## config.mk

```make
export PLATFORM = ihp-sg13g2
export DESIGN_NAME = command_entry
export DESIGN_NICKNAME = d
export VERILOG_FILES = /design/src/rtl/command_entry_pkg.sv /design/src/rtl/command_entry_button_debounce.sv /design/src/rtl/command_entry.sv
export SDC_FILE = /design/constraint.sdc
export NUM_CORES = 1
export LEC_CHECK = 0
export BUFFER_PORTS_ARGS = -buffer_cell sg13g2_buf_1
export CAP_MARGIN = 0
export CORE_MARGIN = 20
export CORE_UTILIZATION = 30
export DETAILED_ROUTE_END_ITERATION = 12
export PLACE_DENSITY_LB_ADDON = 0.25
export RECOVER_POWER = 25
export SLEW_MARGIN = 20
export SYNTH_ARGS = -nofsm -noshare
export SYNTH_HDL_FRONTEND = slang
export SYNTH_SLANG_ARGS = --single-unit
```

## constraint.sdc

```tcl
create_clock -name clk -period 3.18 [get_ports clk]
set_input_delay 0 -clock clk [delete_from_list [all_inputs] [get_ports clk]]
set_output_delay 0 -clock clk [all_outputs]
set_load 0.03 [all_outputs]
```

## src/rtl/command_entry_pkg.sv

```systemverilog
// Shared constants, digit-position codes and FSM states for the command entry path.
// The command word is {address[4:0], command[6:0]}, edited one hex digit at a time.
package command_entry_pkg;

  localparam int ADDR_W = 5;
  localparam int CMD_W  = 7;
  localparam int WORD_W = ADDR_W + CMD_W;

  typedef enum logic [1:0] {
    POS_ADDR_MSB = 2'd0,
    POS_ADDR_LO  = 2'd1,
    POS_CMD_HI   = 2'd2,
    POS_CMD_LO   = 2'd3
  } digit_pos_t;

  typedef enum logic {
    ST_EDIT    = 1'b0,
    ST_PENDING = 1'b1
  } state_t;

  // Digits follow display order; each is truncated to the width of its field.
  function automatic logic [WORD_W-1:0] insert_digit(
    input logic [WORD_W-1:0] word,
    input digit_pos_t        pos,
    input logic [3:0]        digit
  );
    logic [WORD_W-1:0] result;
    result = word;
    case (pos)
      POS_ADDR_MSB: result[WORD_W-1]       = digit[0];
      POS_ADDR_LO:  result[WORD_W-2 -: 4]  = digit;
      POS_CMD_HI:   result[CMD_W-1 -: 3]   = digit[2:0];
      POS_CMD_LO:   result[3:0]            = digit;
      default:      result                 = word;
    endcase
    return result;
  endfunction

endpackage

```

## src/rtl/command_entry_button_debounce.sv

```systemverilog
// Two-flop synchroniser, stability counter and rising-edge detector for one raw button.
// A button held through reset must be released once before it can produce a press.
module button_debounce #(
  parameter int DEBOUNCE_CYCLES = 250000
) (
  input  logic clk,
  input  logic rst,
  input  logic raw,
  output logic level,
  output logic press
);

  localparam int CNT_W = $clog2(DEBOUNCE_CYCLES + 1);
  localparam logic [CNT_W-1:0] CNT_MAX = CNT_W'(DEBOUNCE_CYCLES);

  logic [1:0]       sync;
  logic [1:0]       fill;
  logic             armed;
  logic             level_q;
  logic [CNT_W-1:0] count;

  // The level flips once the counter has seen DEBOUNCE_CYCLES differing samples in a row.
  always_ff @(posedge clk or posedge rst) begin
    if (rst) begin
      sync    <= '0;
      fill    <= '0;
      armed   <= 1'b0;
      level   <= 1'b0;
      level_q <= 1'b0;
      count   <= '0;
    end else begin
      sync    <= {sync[0], raw};
      fill    <= {fill[0], 1'b1};
      level_q <= level;
      if (fill[1] && !sync[1]) begin
        armed <= 1'b1;
      end
      if (count == CNT_MAX) begin
        level <= ~level;
        count <= '0;
      end else if (sync[1] != level) begin
        count <= count + CNT_W'(1);
      end else begin
        count <= '0;
      end
    end
  end

  assign press = level & ~level_q & armed;

endmodule

```

## src/rtl/command_entry.sv

```systemverilog
// Builds the 12-bit command word from switch digits and debounced buttons,
// then offers it to the consumer through a valid/ready handshake.
module command_entry
  import command_entry_pkg::*;
#(
  parameter int DEBOUNCE_CYCLES = 250000
) (
  input  logic              clk,
  input  logic              rst,
  input  logic [3:0]        digit_in,
  input  logic              btn_next_raw,
  input  logic              btn_enter_raw,
  input  logic              btn_clear_raw,
  input  logic              cmd_ready,
  output logic [WORD_W-1:0] cmd_buf,
  output logic              cmd_valid,
  output logic [1:0]        cursor
);

  logic [2:0] unused_levels;
  logic       next_ev;
  logic       enter_ev;
  logic       clear_ev;

  button_debounce #(.DEBOUNCE_CYCLES(DEBOUNCE_CYCLES)) u_next (
    .clk   (clk),
    .rst   (rst),
    .raw   (btn_next_raw),
    .level (unused_levels[0]),
    .press (next_ev)
  );

  button_debounce #(.DEBOUNCE_CYCLES(DEBOUNCE_CYCLES)) u_enter (
    .clk   (clk),
    .rst   (rst),
    .raw   (btn_enter_raw),
    .level (unused_levels[1]),
    .press (enter_ev)
  );

  button_debounce #(.DEBOUNCE_CYCLES(DEBOUNCE_CYCLES)) u_clear (
    .clk   (clk),
    .rst   (rst),
    .raw   (btn_clear_raw),
    .level (unused_levels[2]),
    .press (clear_ev)
  );

  state_t            state;
  state_t            state_next;
  logic [WORD_W-1:0] buf_next;
  logic [1:0]        cursor_next;
  logic              valid_next;

  always_ff @(posedge clk or posedge rst) begin
    if (rst) begin
      state     <= ST_EDIT;
      cmd_buf   <= '0;
      cursor    <= 2'd0;
      cmd_valid <= 1'b0;
    end else begin
      state     <= state_next;
      cmd_buf   <= buf_next;
      cursor    <= cursor_next;
      cmd_valid <= valid_next;
    end
  end

  // Only the strongest event in a cycle acts (clear, then enter, then next);
  // while a command is pending every button event is discarded.
  always_comb begin
    state_next  = state;
    buf_next    = cmd_buf;
    cursor_next = cursor;
    valid_next  = cmd_valid;
    case (state)
      ST_EDIT: begin
        if (clear_ev) begin
          buf_next    = '0;
          cursor_next = 2'd0;
        end else if (enter_ev) begin
          valid_next = 1'b1;
          state_next = ST_PENDING;
        end else if (next_ev) begin
          buf_next    = insert_digit(cmd_buf, digit_pos_t'(cursor), digit_in);
          cursor_next = cursor + 2'd1;
        end
      end
      ST_PENDING: begin
        if (cmd_valid && cmd_ready) begin
          valid_next  = 1'b0;
          cursor_next = 2'd0;
          state_next  = ST_EDIT;
        end
      end
      default: begin
        state_next = ST_EDIT;
      end
    endcase
  end

endmodule

```

# Yosys cells after proc, flatten, opt, wreduce, memory -nomap -nowiden

Cells that the tools add are included.

$add $sub $neg: 4
Eq/ne operators: 15
Multiplexer cells: 26
Bitwise logic cells: 13
Reduce and logical (&&, ||, !) cells: 19

Operator list:

| operator                                                                 | number |
|---|---|
| 18-bit two-way mux                                                       | 6 |
| 18-bit by 1-bit adder with 18-bit output (second input constant)         | 3 |
| 18-bit == test (second input constant)                                   | 3 |
| 12-bit two-way mux                                                       | 3 |
| 4-bit AND reduction                                                      | 4 |
| 2-bit nonzero test                                                       | 5 |
| 2-bit two-way mux                                                        | 4 |
| 4-bit two-way mux                                                        | 2 |
| 1-bit two-way mux                                                        | 7 |
| 1-bit NOT                                                                | 7 |
| 1-bit bitwise AND                                                        | 6 |
| 3-bit inequality test (second input constant)                            | 2 |
| 3-bit AND reduction                                                      | 2 |
| 2-bit == test (second input constant)                                    | 2 |
| 1-bit logical AND                                                        | 4 |
| 2-bit by 1-bit inequality test with 1-bit output (second input constant) | 2 |
| 2-bit inequality test (second input constant)                            | 2 |
| 1-bit one-hot mux with 2 select lines                                    | 2 |
| 2-bit one-hot mux with 2 select lines                                    | 1 |
| 1-bit logical NOT                                                        | 3 |
| 3-bit two-way mux                                                        | 1 |
| 1-bit inequality test                                                    | 3 |
| 2-bit by 1-bit adder with 2-bit output (second input constant)           | 1 |
| 2-bit by 1-bit == test with 1-bit output (second input constant)         | 1 |
| 2-bit logical NOT                                                        | 1 |

Flip-flop bits (word level): 91
Bits of input ports: 10
Output and inout bits: 15
Word-level logic and storage cells: 102

# Longest topological paths before layout

Gate-level depths: netlist of the first run.

Depth in word-level cells: 7
Mapped depth: 6
Mapped depth without buffers: 4

# Cells and area by module

From an unflattened synthesis of the first run, not the netlist that was laid out.

Cell total of the unflattened synthesis: 445
Area total of the unflattened synthesis: 7997.9 µm²

Modules (own cells, without submodules):

| module          | times used | cells each | area an instance (µm²) | sequential area each (µm²) |
|---|---|---|---|---|
| button_debounce | 3          | 112        | 2101.1                 | 1224.7 |
| command_entry   | 1          | 109        | 1694.6                 | 783.8 |

# Worst setup path before layout of the first run

No wires, ideal clock.

Path type: flip-flop to flip-flop
From: reg cursor[0]
To: reg cmd_buf[10]
Library setup time: 119 ps
Data arrival time: 973 ps
Data required time: 3061 ps
Slack: 2088 ps
Stages on the path, launching flop included: 5
Path buffers: 0
Clock period less this slack: 1092 ps
Path through: dfrbpq_1 -> nor2b_1 -> nand4_1 -> a21o_1 -> a21o_1

Word-level cells in the longest chain between the ends: 3

Ends and longest elaborated chain:

| what                                     | RTL line                | RTL |
|---|---|---|
| start, declared                          | command_entry.sv:17     | `output logic [1:0] cursor` |
| start signal, assigned                   | command_entry.sv:64     | `cursor <= cursor_next;` |
| 2-bit by 1-bit == test with 1-bit output | command_entry_pkg.sv:29 | `case (pos)` |
| 2-bit nonzero test (no source line)      | -                       |  |
| 4-bit AND reduction (no source line)     | -                       |  |
| end signal, assigned                     | command_entry.sv:63     | `cmd_buf <= buf_next;` |
| end, declared                            | command_entry.sv:15     | `output logic [WORD_W-1:0] cmd_buf,` |

No other way between the ends.
A chain may end at the register's enable or synchronous reset.

# Final worst setup path of the first run

From: reg u_clear.count[0]
To: reg u_clear.count[16]

Word-level cells in the longest chain between the ends: 3
Elaborated cells between the ends (all ways): 4
Classes of those cells: 1 x add/sub; 1 x eq/ne; 2 x mux

Ends and longest elaborated chain:

| what                                     | RTL line                            | RTL |
|---|---|---|
| start, declared                          | command_entry_button_debounce.sv:20 | `logic [CNT_W-1:0] count;` |
| start signal, assigned                   | command_entry_button_debounce.sv:42 | `count <= count + CNT_W'(1);` |
| 18-bit by 1-bit adder with 18-bit output | command_entry_button_debounce.sv:42 |  |
| 18-bit two-way mux                       | command_entry_button_debounce.sv:41 | `end else if (sync[1] != level) begin` |
| 18-bit two-way mux (*)                   | command_entry_button_debounce.sv:38 | `if (count == CNT_MAX) begin` |

Mark *: on every way between the ends. The rest lies on a longest branch, timed or not.

==> reports/metrics.cfg, run 1 <==
[sta]
rsz0062_at_grt = false
tns_ns = 0
worst_pin_slew_ns = 0.437
whs_ns = 0.0214
relSlewSlack = 0.826
setup_viol = 0
hold_viol = 0
slew_violations = 0
min_period_over_period = 0.401
fmax_mhz = 785
fin_crit_ns = 1.27
drv_fanout = 1
finClkSkew_ns = 0.00797

[cells_and_area]
num-fill-cells = 1496
n_antenna_cell = 0
drive_gt1_frac = 0.0495
area_growth_pct = 15.3
fin_area_um2 = 8540
layout.cells.non_filler = 465
finalNetCount = 468

[floorplan]
ios = 25
rows = 40
nWellTaps = 0
die-area_um2 = 38900
die_x_um = 197
start_util = 0.312
die_y_um = 197
coreArea_um2 = 23700

[setup_path]
setup.worst_path.start_class = register
slowest_delay_ns = 0.26
path_delay_family = simple AND/OR/NAND/NOR gates
crit_required_ns = 3.34
worstPathMaxFanout = 7
cp-end-kind = register
path_cells = nand4_1 -> buf_1 -> or4_1 -> or3_1 -> a21oi_1
arrival_ns = 1.44
slowest_stage = or4_1
path_class = reg2reg
cp_num_buf_inv = 1

[cts]
cts.path.max_buffers = 2
tritoncts = built
cts.sinks = 87
clk_latency_ns = 0.29
ctsRootBufferMaster = buf_8
postCtsSetupBuffers = 0
htree_levels = 4
clk_pin_slew_ns = 0.03
post_cts_resized = 0
cts-buffers-inserted = 17

[logic_synthesis]
synth.avg_cell_area_um2 = 18.5
synth_most_common_cell = dfrbpq_1
synth_seq_cells = 87
yosys_warnings = 1
synth_area_um2 = 7410
synth_top_area_cell = dfrbpq_1
synthTopCellsByArea = dfrbpq_1 (58%), nor2_1 (6.5%), xnor2_1 (5.1%)
synth_ff_type = dfrbpq_1
syn_nets = 411
ys_seq_area_frac = 0.575
synth_top_area_frac = 0.575
synthDistinctLibCells = 28
synth_common_cells = dfrbpq_1 (87), nor2_1 (66), xnor2_1 (26), o21ai_1 (21)
syn_inst = 401

[pwr]
seqPwrFrac = 0.564
internal-power_mw = 2.26
peakVddDrop_mv = 12.7
power.share.switching = 0.146
p_leak_nw = 992
comb_power_share = 0.017
p_switching_mw = 0.387
power_density_nw_per_um2 = 310
clockPowerShare = 0.419

[place]
dpl.hpwl_mm = 7.92
place_inst = 432
dpl_cell_area_um2 = 7630
gp_congestion = 0.473
port-buffer-count = 24

[detailed_routing]
wl_per_cell_um = 23.3
drt_pass1_iterations = 6
drt_iter0_drc = 70
routed_wl_mm = 10.8
vias = 2917
wl_metal4_um = 76
wirelength_metal2_mm = 5.70
drcViolationCount = 0
top_layer_used = Metal4
drtAntennaViolNets = 0
dr_wl_metal3_mm = 5.07
avgViaCountPerCell = 6.27

[global_routing]
antenna_found_initial = 0
grt_first_pass_wirelength_mm = 17.7
grt.total_usage = 0.0385
gr-total-overflow = 0
grt_pass1_vias = 3012
grt_max_degree = 17

[outcome]
status = finished, violations left
violations = max-fanout violations

[job]
maxCapViolCount = 0

[worst_hold_path]
hold_path.class = in2reg

## power by group through the flow
stage	registers [mW]	logic, mW	clock network [mW]
after floorplan	1.51	0.0279	0
after global placement	1.51	0.0405	0
final	1.49	0.0448	1.11
after CTS	1.49	0.0462	1.13
after detailed placement	1.51	0.0407	0
after global routing	1.49	0.0511	1.18
## placed cells by master, fill, tap and decap left out, drive strengths merged, types with 17 or more instances in the layout
master,netlist,final
dfrbpq,87,87
nor2,66,66
buf,13,61
inv,20,29
xnor2,26,26
o21ai,21,21
nand4,20,20
a21o,19,19
nand3,19,19
xor2,17,17
## metrics by stage
| stage | power [mW] | worst slack, ns | util |
|---|---|---|---|
| detailed placement | 1.55 | 1.91 | 0.321 |
| floorplan | 1.54 | 1.47 | - |
| global route | 2.72 | 1.80 | 0.360 |
| global placement | 1.55 | 1.92 | 0.321 |
| finish | 2.65 | 1.91 | 0.360 |
| CTS | 2.67 | 1.89 | 0.360 |
## routing by layer
metal   vias to the layer above  global-route usage
Metal3                       18              0.0651
Metal2                     1322              0.0917
Metal4                        0                   0
Metal5                        -                   0
Metal1                     1577                   -
## registers in the layout, indices dropped and copies added, names as in the netlist
name	cells
u_next.count	18
u_clear.level	1
u_enter.sync	2
cmd_buf	12
u_enter.count	18
u_enter.level	1
cmd_valid	1
u_clear.count	18
u_next.level	1
u_clear.fill	2
u_clear.armed	1
u_enter.armed	1
u_next.sync	2
state	1
u_next.level_q	1
cursor	2
u_clear.sync	2
u_enter.level_q	1
u_clear.level_q	1
u_next.armed	1
## kinds of logic after synthesis
family / count (synthesis) / share of synthesized area
buf+inv: 33 / 0.0282
simple gates: 182 / 0.232
flops: 87 / 0.575
compound gates: 54 / 0.0769
other cells: 1 / 0.000980
xor+xnor: 43 / 0.0843
mux: 1 / 0.00245
## cell type report
class | instances | area (µm²) | share of cell area
multi-input combinational | 280 | 2930 | 0.343
clock buffer | 17 | 749 | 0.0878
inverter | 20 | 109 | 0.0127
tie | 1 | 7.26 | 0.000850
clock inverter | 9 | 49.0 | 0.00574
sequential | 87 | 4260 | 0.499
timing repair buffer | 51 | 434 | 0.0508
## final timing paths
check	startpoint	to	slack [ns]	cells past startpoint
worst max-delay path	u_clear.count[0]	u_clear.count[16]	1.91	5
worst min-delay path	digit_in[0]	cmd_buf[0]	0.02	4
worst max register to register	u_clear.count[0]	u_clear.count[16]	1.91	5
worst min register to register	u_clear.fill[0]	u_clear.fill[1]	0.19	0
max in group asynchronous	rst	cmd_buf[4]	2.25	6
min in group asynchronous	rst	u_enter.count[5]	0.04	2
## worst register-to-register path: stages (launching register included)
cell      delay (ns)
dfrbpq_1        0.25
nand4_1         0.22
buf_1           0.20
or4_1           0.26
or3_1           0.14
a21oi_1         0.07
## repair_timing
item | in CTS | in global routing
endpoints found under the hold margin | 13 | 0
hold buffers | 7 | 0
setup endpoints to repair | 0 | 0
(Power assumes the default switching activity.)
==> run 2: changes to the inputs <==
ABC_AREA = 1   (was unset)
clock period = 1.2 ns   (was 3.18 ns; I/O delays follow)
==> run 2 against run 1 <==
Compared with the run above: worst hold slack better by 0.14 ns; total power rose to 2.7 times the previous value; fmax is 11% lower; synthesized cell count fell by 1.7%; routed wire length is 2.4% lower; combinational power grew to 4.4 times the previous value; critical path depth up 4; critical path type unchanged; the flow finishes with violations (max-fanout violations, negative setup slack); flip-flop and latch count did not move.
==> reports/metrics.cfg, run 2 <==
[setup_path]
setup.worst_path.start_class = register
cp-end-kind = register
crit_required_ns = 1.38
arrival_ns = 1.61
r2r-end = u_clear.count[16]
r2r_cells = 9
worstReg2RegStart = u_clear.count[2]
path_class = reg2reg
worst-r2r-setup-slack_ns = -0.23
worstPathMaxFanout = 5

[detailed_routing]
drcViolationCount = 0
routed_wl_mm = 10.6
wl_metal4_um = 22
wl_per_cell_um = 19.4
wirelength_metal2_mm = 5.81
drt_pass1_iterations = 4
vias = 2955
dr_wl_metal3_mm = 4.75
drtAntennaViolNets = 0
avgViaCountPerCell = 5.41
drt_iter0_drc = 94

[floorplan]
start_util = 0.307
nWellTaps = 0
rows = 39
die_x_um = 191
coreArea_um2 = 22100
die-area_um2 = 36300
ios = 25
die_y_um = 191

[cts]
clk_pin_slew_ns = 0.03
cts.path.max_buffers = 2
cts.sinks = 87
clk_latency_ns = 0.30
htree_levels = 4
ctsRootBufferMaster = buf_8
cts-buffers-inserted = 17
tritoncts = built

[place]
place_inst = 495
dpl.hpwl_mm = 7.57
port-buffer-count = 24
dpl_cell_area_um2 = 7590
gp_congestion = 0.485

[cells_and_area]
final_cell_mix = buf_1 (98), dfrbpq_1 (80), inv_1 (60), nor2_1 (58), nor3_1 (34)
n_antenna_cell = 0
layout.cells.non_filler = 546
area_growth_pct = 30.2
num-fill-cells = 1369
seqCellArea_um2 = 4270
drive_gt1_frac = 0.190
multi_input_area_um2 = 2350
largestRegisters = u_clear.count: 18 flops, u_enter.count: 18 flops, u_next.count: 18 flops
finalNetCount = 549
fin_area_um2 = 8860
final_common_cell = buf_1

[logic_synthesis]
syn_nets = 404
synth_seq_cells = 87
ys_seq_area_frac = 0.627
synthDistinctLibCells = 24
yosys_warnings = 1
synth_common_cells = dfrbpq_1 (87), nor2_1 (67), inv_1 (60), nor3_1 (44), nand2_1 (41)
synth_top_area_cell = dfrbpq_1
synth_most_common_cell = dfrbpq_1
synth_top_area_frac = 0.627
synth.avg_cell_area_um2 = 17.3
syn_inst = 394
synth_area_um2 = 6800
synth_ff_type = dfrbpq_1
synthTopCellsByArea = dfrbpq_1 (63%), nor2_1 (7.1%), nor3_1 (5.9%)

[global_routing]
gr-total-overflow = 0
grt.total_usage = 0.0424
grt_pass1_vias = 3179
grt_max_degree = 17
antenna_found_initial = 0
grt_first_pass_wirelength_mm = 18.2

[sta]
slew_violations = 0
setup_viol = 21
fin_ws_ns = -0.226
hold_viol = 0
relSlewSlack = 0.913
worst_pin_slew_ns = 0.219
drv_fanout = 1
rsz0062_at_grt = true
fin_crit_ns = 1.43
fmax_mhz = 701
min_period_over_period = 1.19
finClkSkew_ns = 0.0158

[pwr]
power_density_nw_per_um2 = 796
peakVddDrop_mv = 13.2
p_leak_nw = 881

[outcome]
status = finished, violations left
violations = max-fanout violations, negative setup slack

[worst_hold_path]
hold_start = btn_enter_raw
hold_depth = 2
worstHoldEndpoint = u_enter.sync[0]
hold_path.class = in2reg

[job]
maxCapViolCount = 0

-- run 2: how the worst max path moves through the flow --
stage	start	to	slack [ns]	cells after the start
after floorplan	u_clear.count[2]	u_clear.count[16]	-0.17	9
after global placement	u_clear.count[2]	u_clear.count[16]	-0.19	9
final	u_clear.count[2]	u_clear.count[16]	-0.23	9
after global routing	u_clear.count[2]	u_clear.count[16]	-0.37	9
after CTS	u_clear.count[2]	u_clear.count[16]	-0.22	9
after detailed placement	u_clear.count[2]	u_clear.count[16]	-0.21	9
-- run 2: layer usage --
metal,share of wire,global-route usage
Metal2,0.55,0.105
Metal4,0.0021,0
Metal3,0.45,0.0685
Metal5,0,0
-- run 2: logic make-up after synthesis --
logic type / after synthesis / synth area share
compound gates: 28 / 0.0373
xor+xnor: 7 / 0.0149
buf+inv: 63 / 0.0512
flops: 87 / 0.627
mux: 2 / 0.00533
other cells: 1 / 0.00107
simple gates: 206 / 0.264
-- run 2: through the flow --
stage          setup TNS [ns]  utilization  total power, mW  setup slack, ns  hold WS [ns]
4_1_cts                 -2.90        0.398             7.10           -0.220         0.147
3_3_place_gp            -1.78        0.343             4.13           -0.187        0.0838
6_report                -2.61        0.400             7.05           -0.226         0.160
2_1_floorplan           -1.61            -             4.06           -0.170        0.0322
5_1_grt                 -5.59        0.400             7.23           -0.373         0.146
3_5_place_dp            -2.27        0.343             4.14           -0.209        0.0839
-- run 2: layout make-up --
class                   count  area share
inverters                  62      0.0404
clock buffers              17      0.0846
tie cells                   1    0.000820
flip-flops and latches     87       0.483
repair buffers            127       0.121
multi-input cells         243       0.265
clock inverters             9     0.00553
-- run 2: what timing repair did --
item                                   CTS  global route
cloned                                   0             0
gates resized for setup                 21            34
hold buffers                             9             0
setup buffers                           32            18
endpoints found under the hold margin   20             0
pin swaps                               13            15
setup endpoints to repair               24            42
-- run 2: power breakdown --
part	internal (mW)	switching, mW
sequential	3.91	0.0193
clock	2.02	0.902
combinational	0.0763	0.122
-- run 2: worst max-delay path, stage by stage, from the launching register on --
cell and delay, ns:
dfrbpq_1 0.18, nand3_1 0.12, nor2b_2 0.07, nand4_1 0.17, nor3_2 0.12, nand4_1 0.17
nor3_2 0.19, nand2_2 0.11, xor2_1 0.11, nor2_1 0.06
==> run 3: changes to the inputs <==
ABC_AREA = unset   (was 1)
==> run 3 against run 2 <==
Compared with the run above: the flow finishes with violations (max-fanout violations); critical path depth fell by 5; non-clock buffer count fell by 41; clock power hardly changed; critical path type unchanged; highest routed layer unchanged.
==> reports/metrics.cfg, run 3 (same netlist as run 1, synthesis figures left out) <==
[job]
maxCapViolCount = 0

[cts]
cts.sinks = 87
clk_pin_slew_ns = 0.03
clk_latency_ns = 0.29
cts-buffers-inserted = 17
ctsRootBufferMaster = buf_8
htree_levels = 4
cts.path.max_buffers = 2
tritoncts = built

[cells_and_area]
area_growth_pct = 19.5
largestRegisters = u_clear.count: 18 flops, u_enter.count: 18 flops, u_next.count: 18 flops
utilization = 0.373
final_common_cell = dfrbpq_1
drive_gt1_frac = 0.0680
finalNetCount = 503
num-fill-cells = 1487
n_antenna_cell = 0
final_cell_mix = dfrbpq_1 (87), buf_1 (68), nor2_1 (66), inv_1 (29), xnor2_1 (26)

[setup_path]
path_cells = nand4_1 -> or4_1 -> or3_1 -> a21oi_1
worst-r2r-setup-slack_ns = 0.08
slowest_delay_ns = 0.32
worstPathMaxFanout = 5
r2r-end = u_next.count[17]
cp-end-kind = register
path_class = reg2reg
r2r_cells = 4
worstReg2RegStart = u_next.count[10]
arrival_ns = 1.28
setup.worst_path.start_class = register
crit_required_ns = 1.36
slowest_stage = or4_1

[global_routing]
antenna_found_initial = 0
grt.total_usage = 0.0397
grt_first_pass_wirelength_mm = 18.5
gr-total-overflow = 0
grt_max_degree = 17
grt_pass1_vias = 3271

[place]
port-buffer-count = 24
dpl.hpwl_mm = 8.38
place_ws_ns = 0.0648
gp_congestion = 0.475

[sta]
min_period_over_period = 0.930
tns_ns = 0
rsz0062_at_grt = false
fin_ws_ns = 0.0835
slew_violations = 0
relSlewSlack = 0.892
fmax_mhz = 896
hold_viol = 0
whs_ns = 0.0317
drv_fanout = 1
fin_crit_ns = 1.12
finClkSkew_ns = 0.00428
worst_pin_slew_ns = 0.271
setup_viol = 0

[floorplan]
ios = 25
die_x_um = 197
die-area_um2 = 38900
rows = 40
die_y_um = 197
coreArea_um2 = 23700
nWellTaps = 0
start_util = 0.312

[detailed_routing]
dr_wl_metal3_mm = 5.06
wl_per_cell_um = 22.4
top_layer_used = Metal4
wirelength_metal2_mm = 6.06
drt_pass1_iterations = 4
drcViolationCount = 0
routed_wl_mm = 11.2
drtAntennaViolNets = 0
wl_metal4_um = 63
vias = 3084
avgViaCountPerCell = 6.17
drt_iter0_drc = 89

[worst_hold_path]
hold_depth = 4
hold_path.class = in2reg
worstHoldEndpoint = cmd_buf[0]
hold_start = digit_in[0]

[pwr]
p_leak_nw = 975
power_density_nw_per_um2 = 792
peakVddDrop_mv = 9.62

[outcome]
status = finished, violations left
violations = max-fanout violations

run 3: changes by cell type in the layout (fill, tap and decap cells not counted), sizes merged, moves of 19 or more:
cell / delta
inv: -42
buf: -40
nor3: -47
xnor2: +23
a21o: +19
nand2: -32
run 3: per-stage QoR:
stage | power (mW) | cells | area (µm²)
3_5_place_dp | 4.12 | 464 | 7890
3_3_place_gp | 4.12 | 464 | 7890
2_1_floorplan | 4.06 | 401 | 7410
4_1_cts | 7.08 | 498 | 8820
6_report | 7.01 | 500 | 8850
5_1_grt | 7.19 | 500 | 8850
run 3: worst max path at each step:
stage | from | to | slack [ns]
2_1_floorplan | cursor[0] | cmd_buf[10] | 0.11
3_3_place_gp | u_enter.count[8] | u_enter.count[15] | 0.08
3_5_place_dp | u_enter.count[8] | u_enter.count[7] | 0.06
4_1_cts | u_enter.count[8] | u_enter.count[14] | 0.06
5_1_grt | u_enter.count[8] | u_enter.count[14] | 0.0002
6_report | u_next.count[10] | u_next.count[17] | 0.08
run 3: power breakdown:
part	total, mW	switching, mW	internal [mW]
Combinational	0.146	0.0878	0.0586
Clock	2.91	0.896	2.01
Sequential	3.95	0.0203	3.93
run 3: timing repair:
item	in CTS	in global routing
endpoints found under the setup margin	0	11
endpoints found under the hold margin	16	0
resized for setup	0	4
hold buffers	8	0
setup buffers	0	2
run 3: critical path: cells and delay by family, from the launching register on:
kind               cells  cell delay, ns
AOI/OAI and AO/OA      1            0.07
DFF                    1            0.22
and+or+nand+nor        3            0.70
run 3: cell type report:
class / count / area, µm² / share of cell area
Inverter: 20 / 109 / 0.0123
Timing Repair Buffer: 86 / 735 / 0.0830
Sequential cell: 87 / 4260 / 0.482
Multi-Input combinational cell: 280 / 2940 / 0.332
Clock buffer: 17 / 749 / 0.0847
Tie cell: 1 / 7.26 / 0.000820
Clock inverter: 9 / 49.0 / 0.00554
run 3: per-layer routing:
metal | up-vias | track usage
Metal1 | 1641 | -
Metal3 | 25 | 0.0663
Metal2 | 1418 | 0.0955
Metal5 | - | 0
Metal4 | 0 | 0
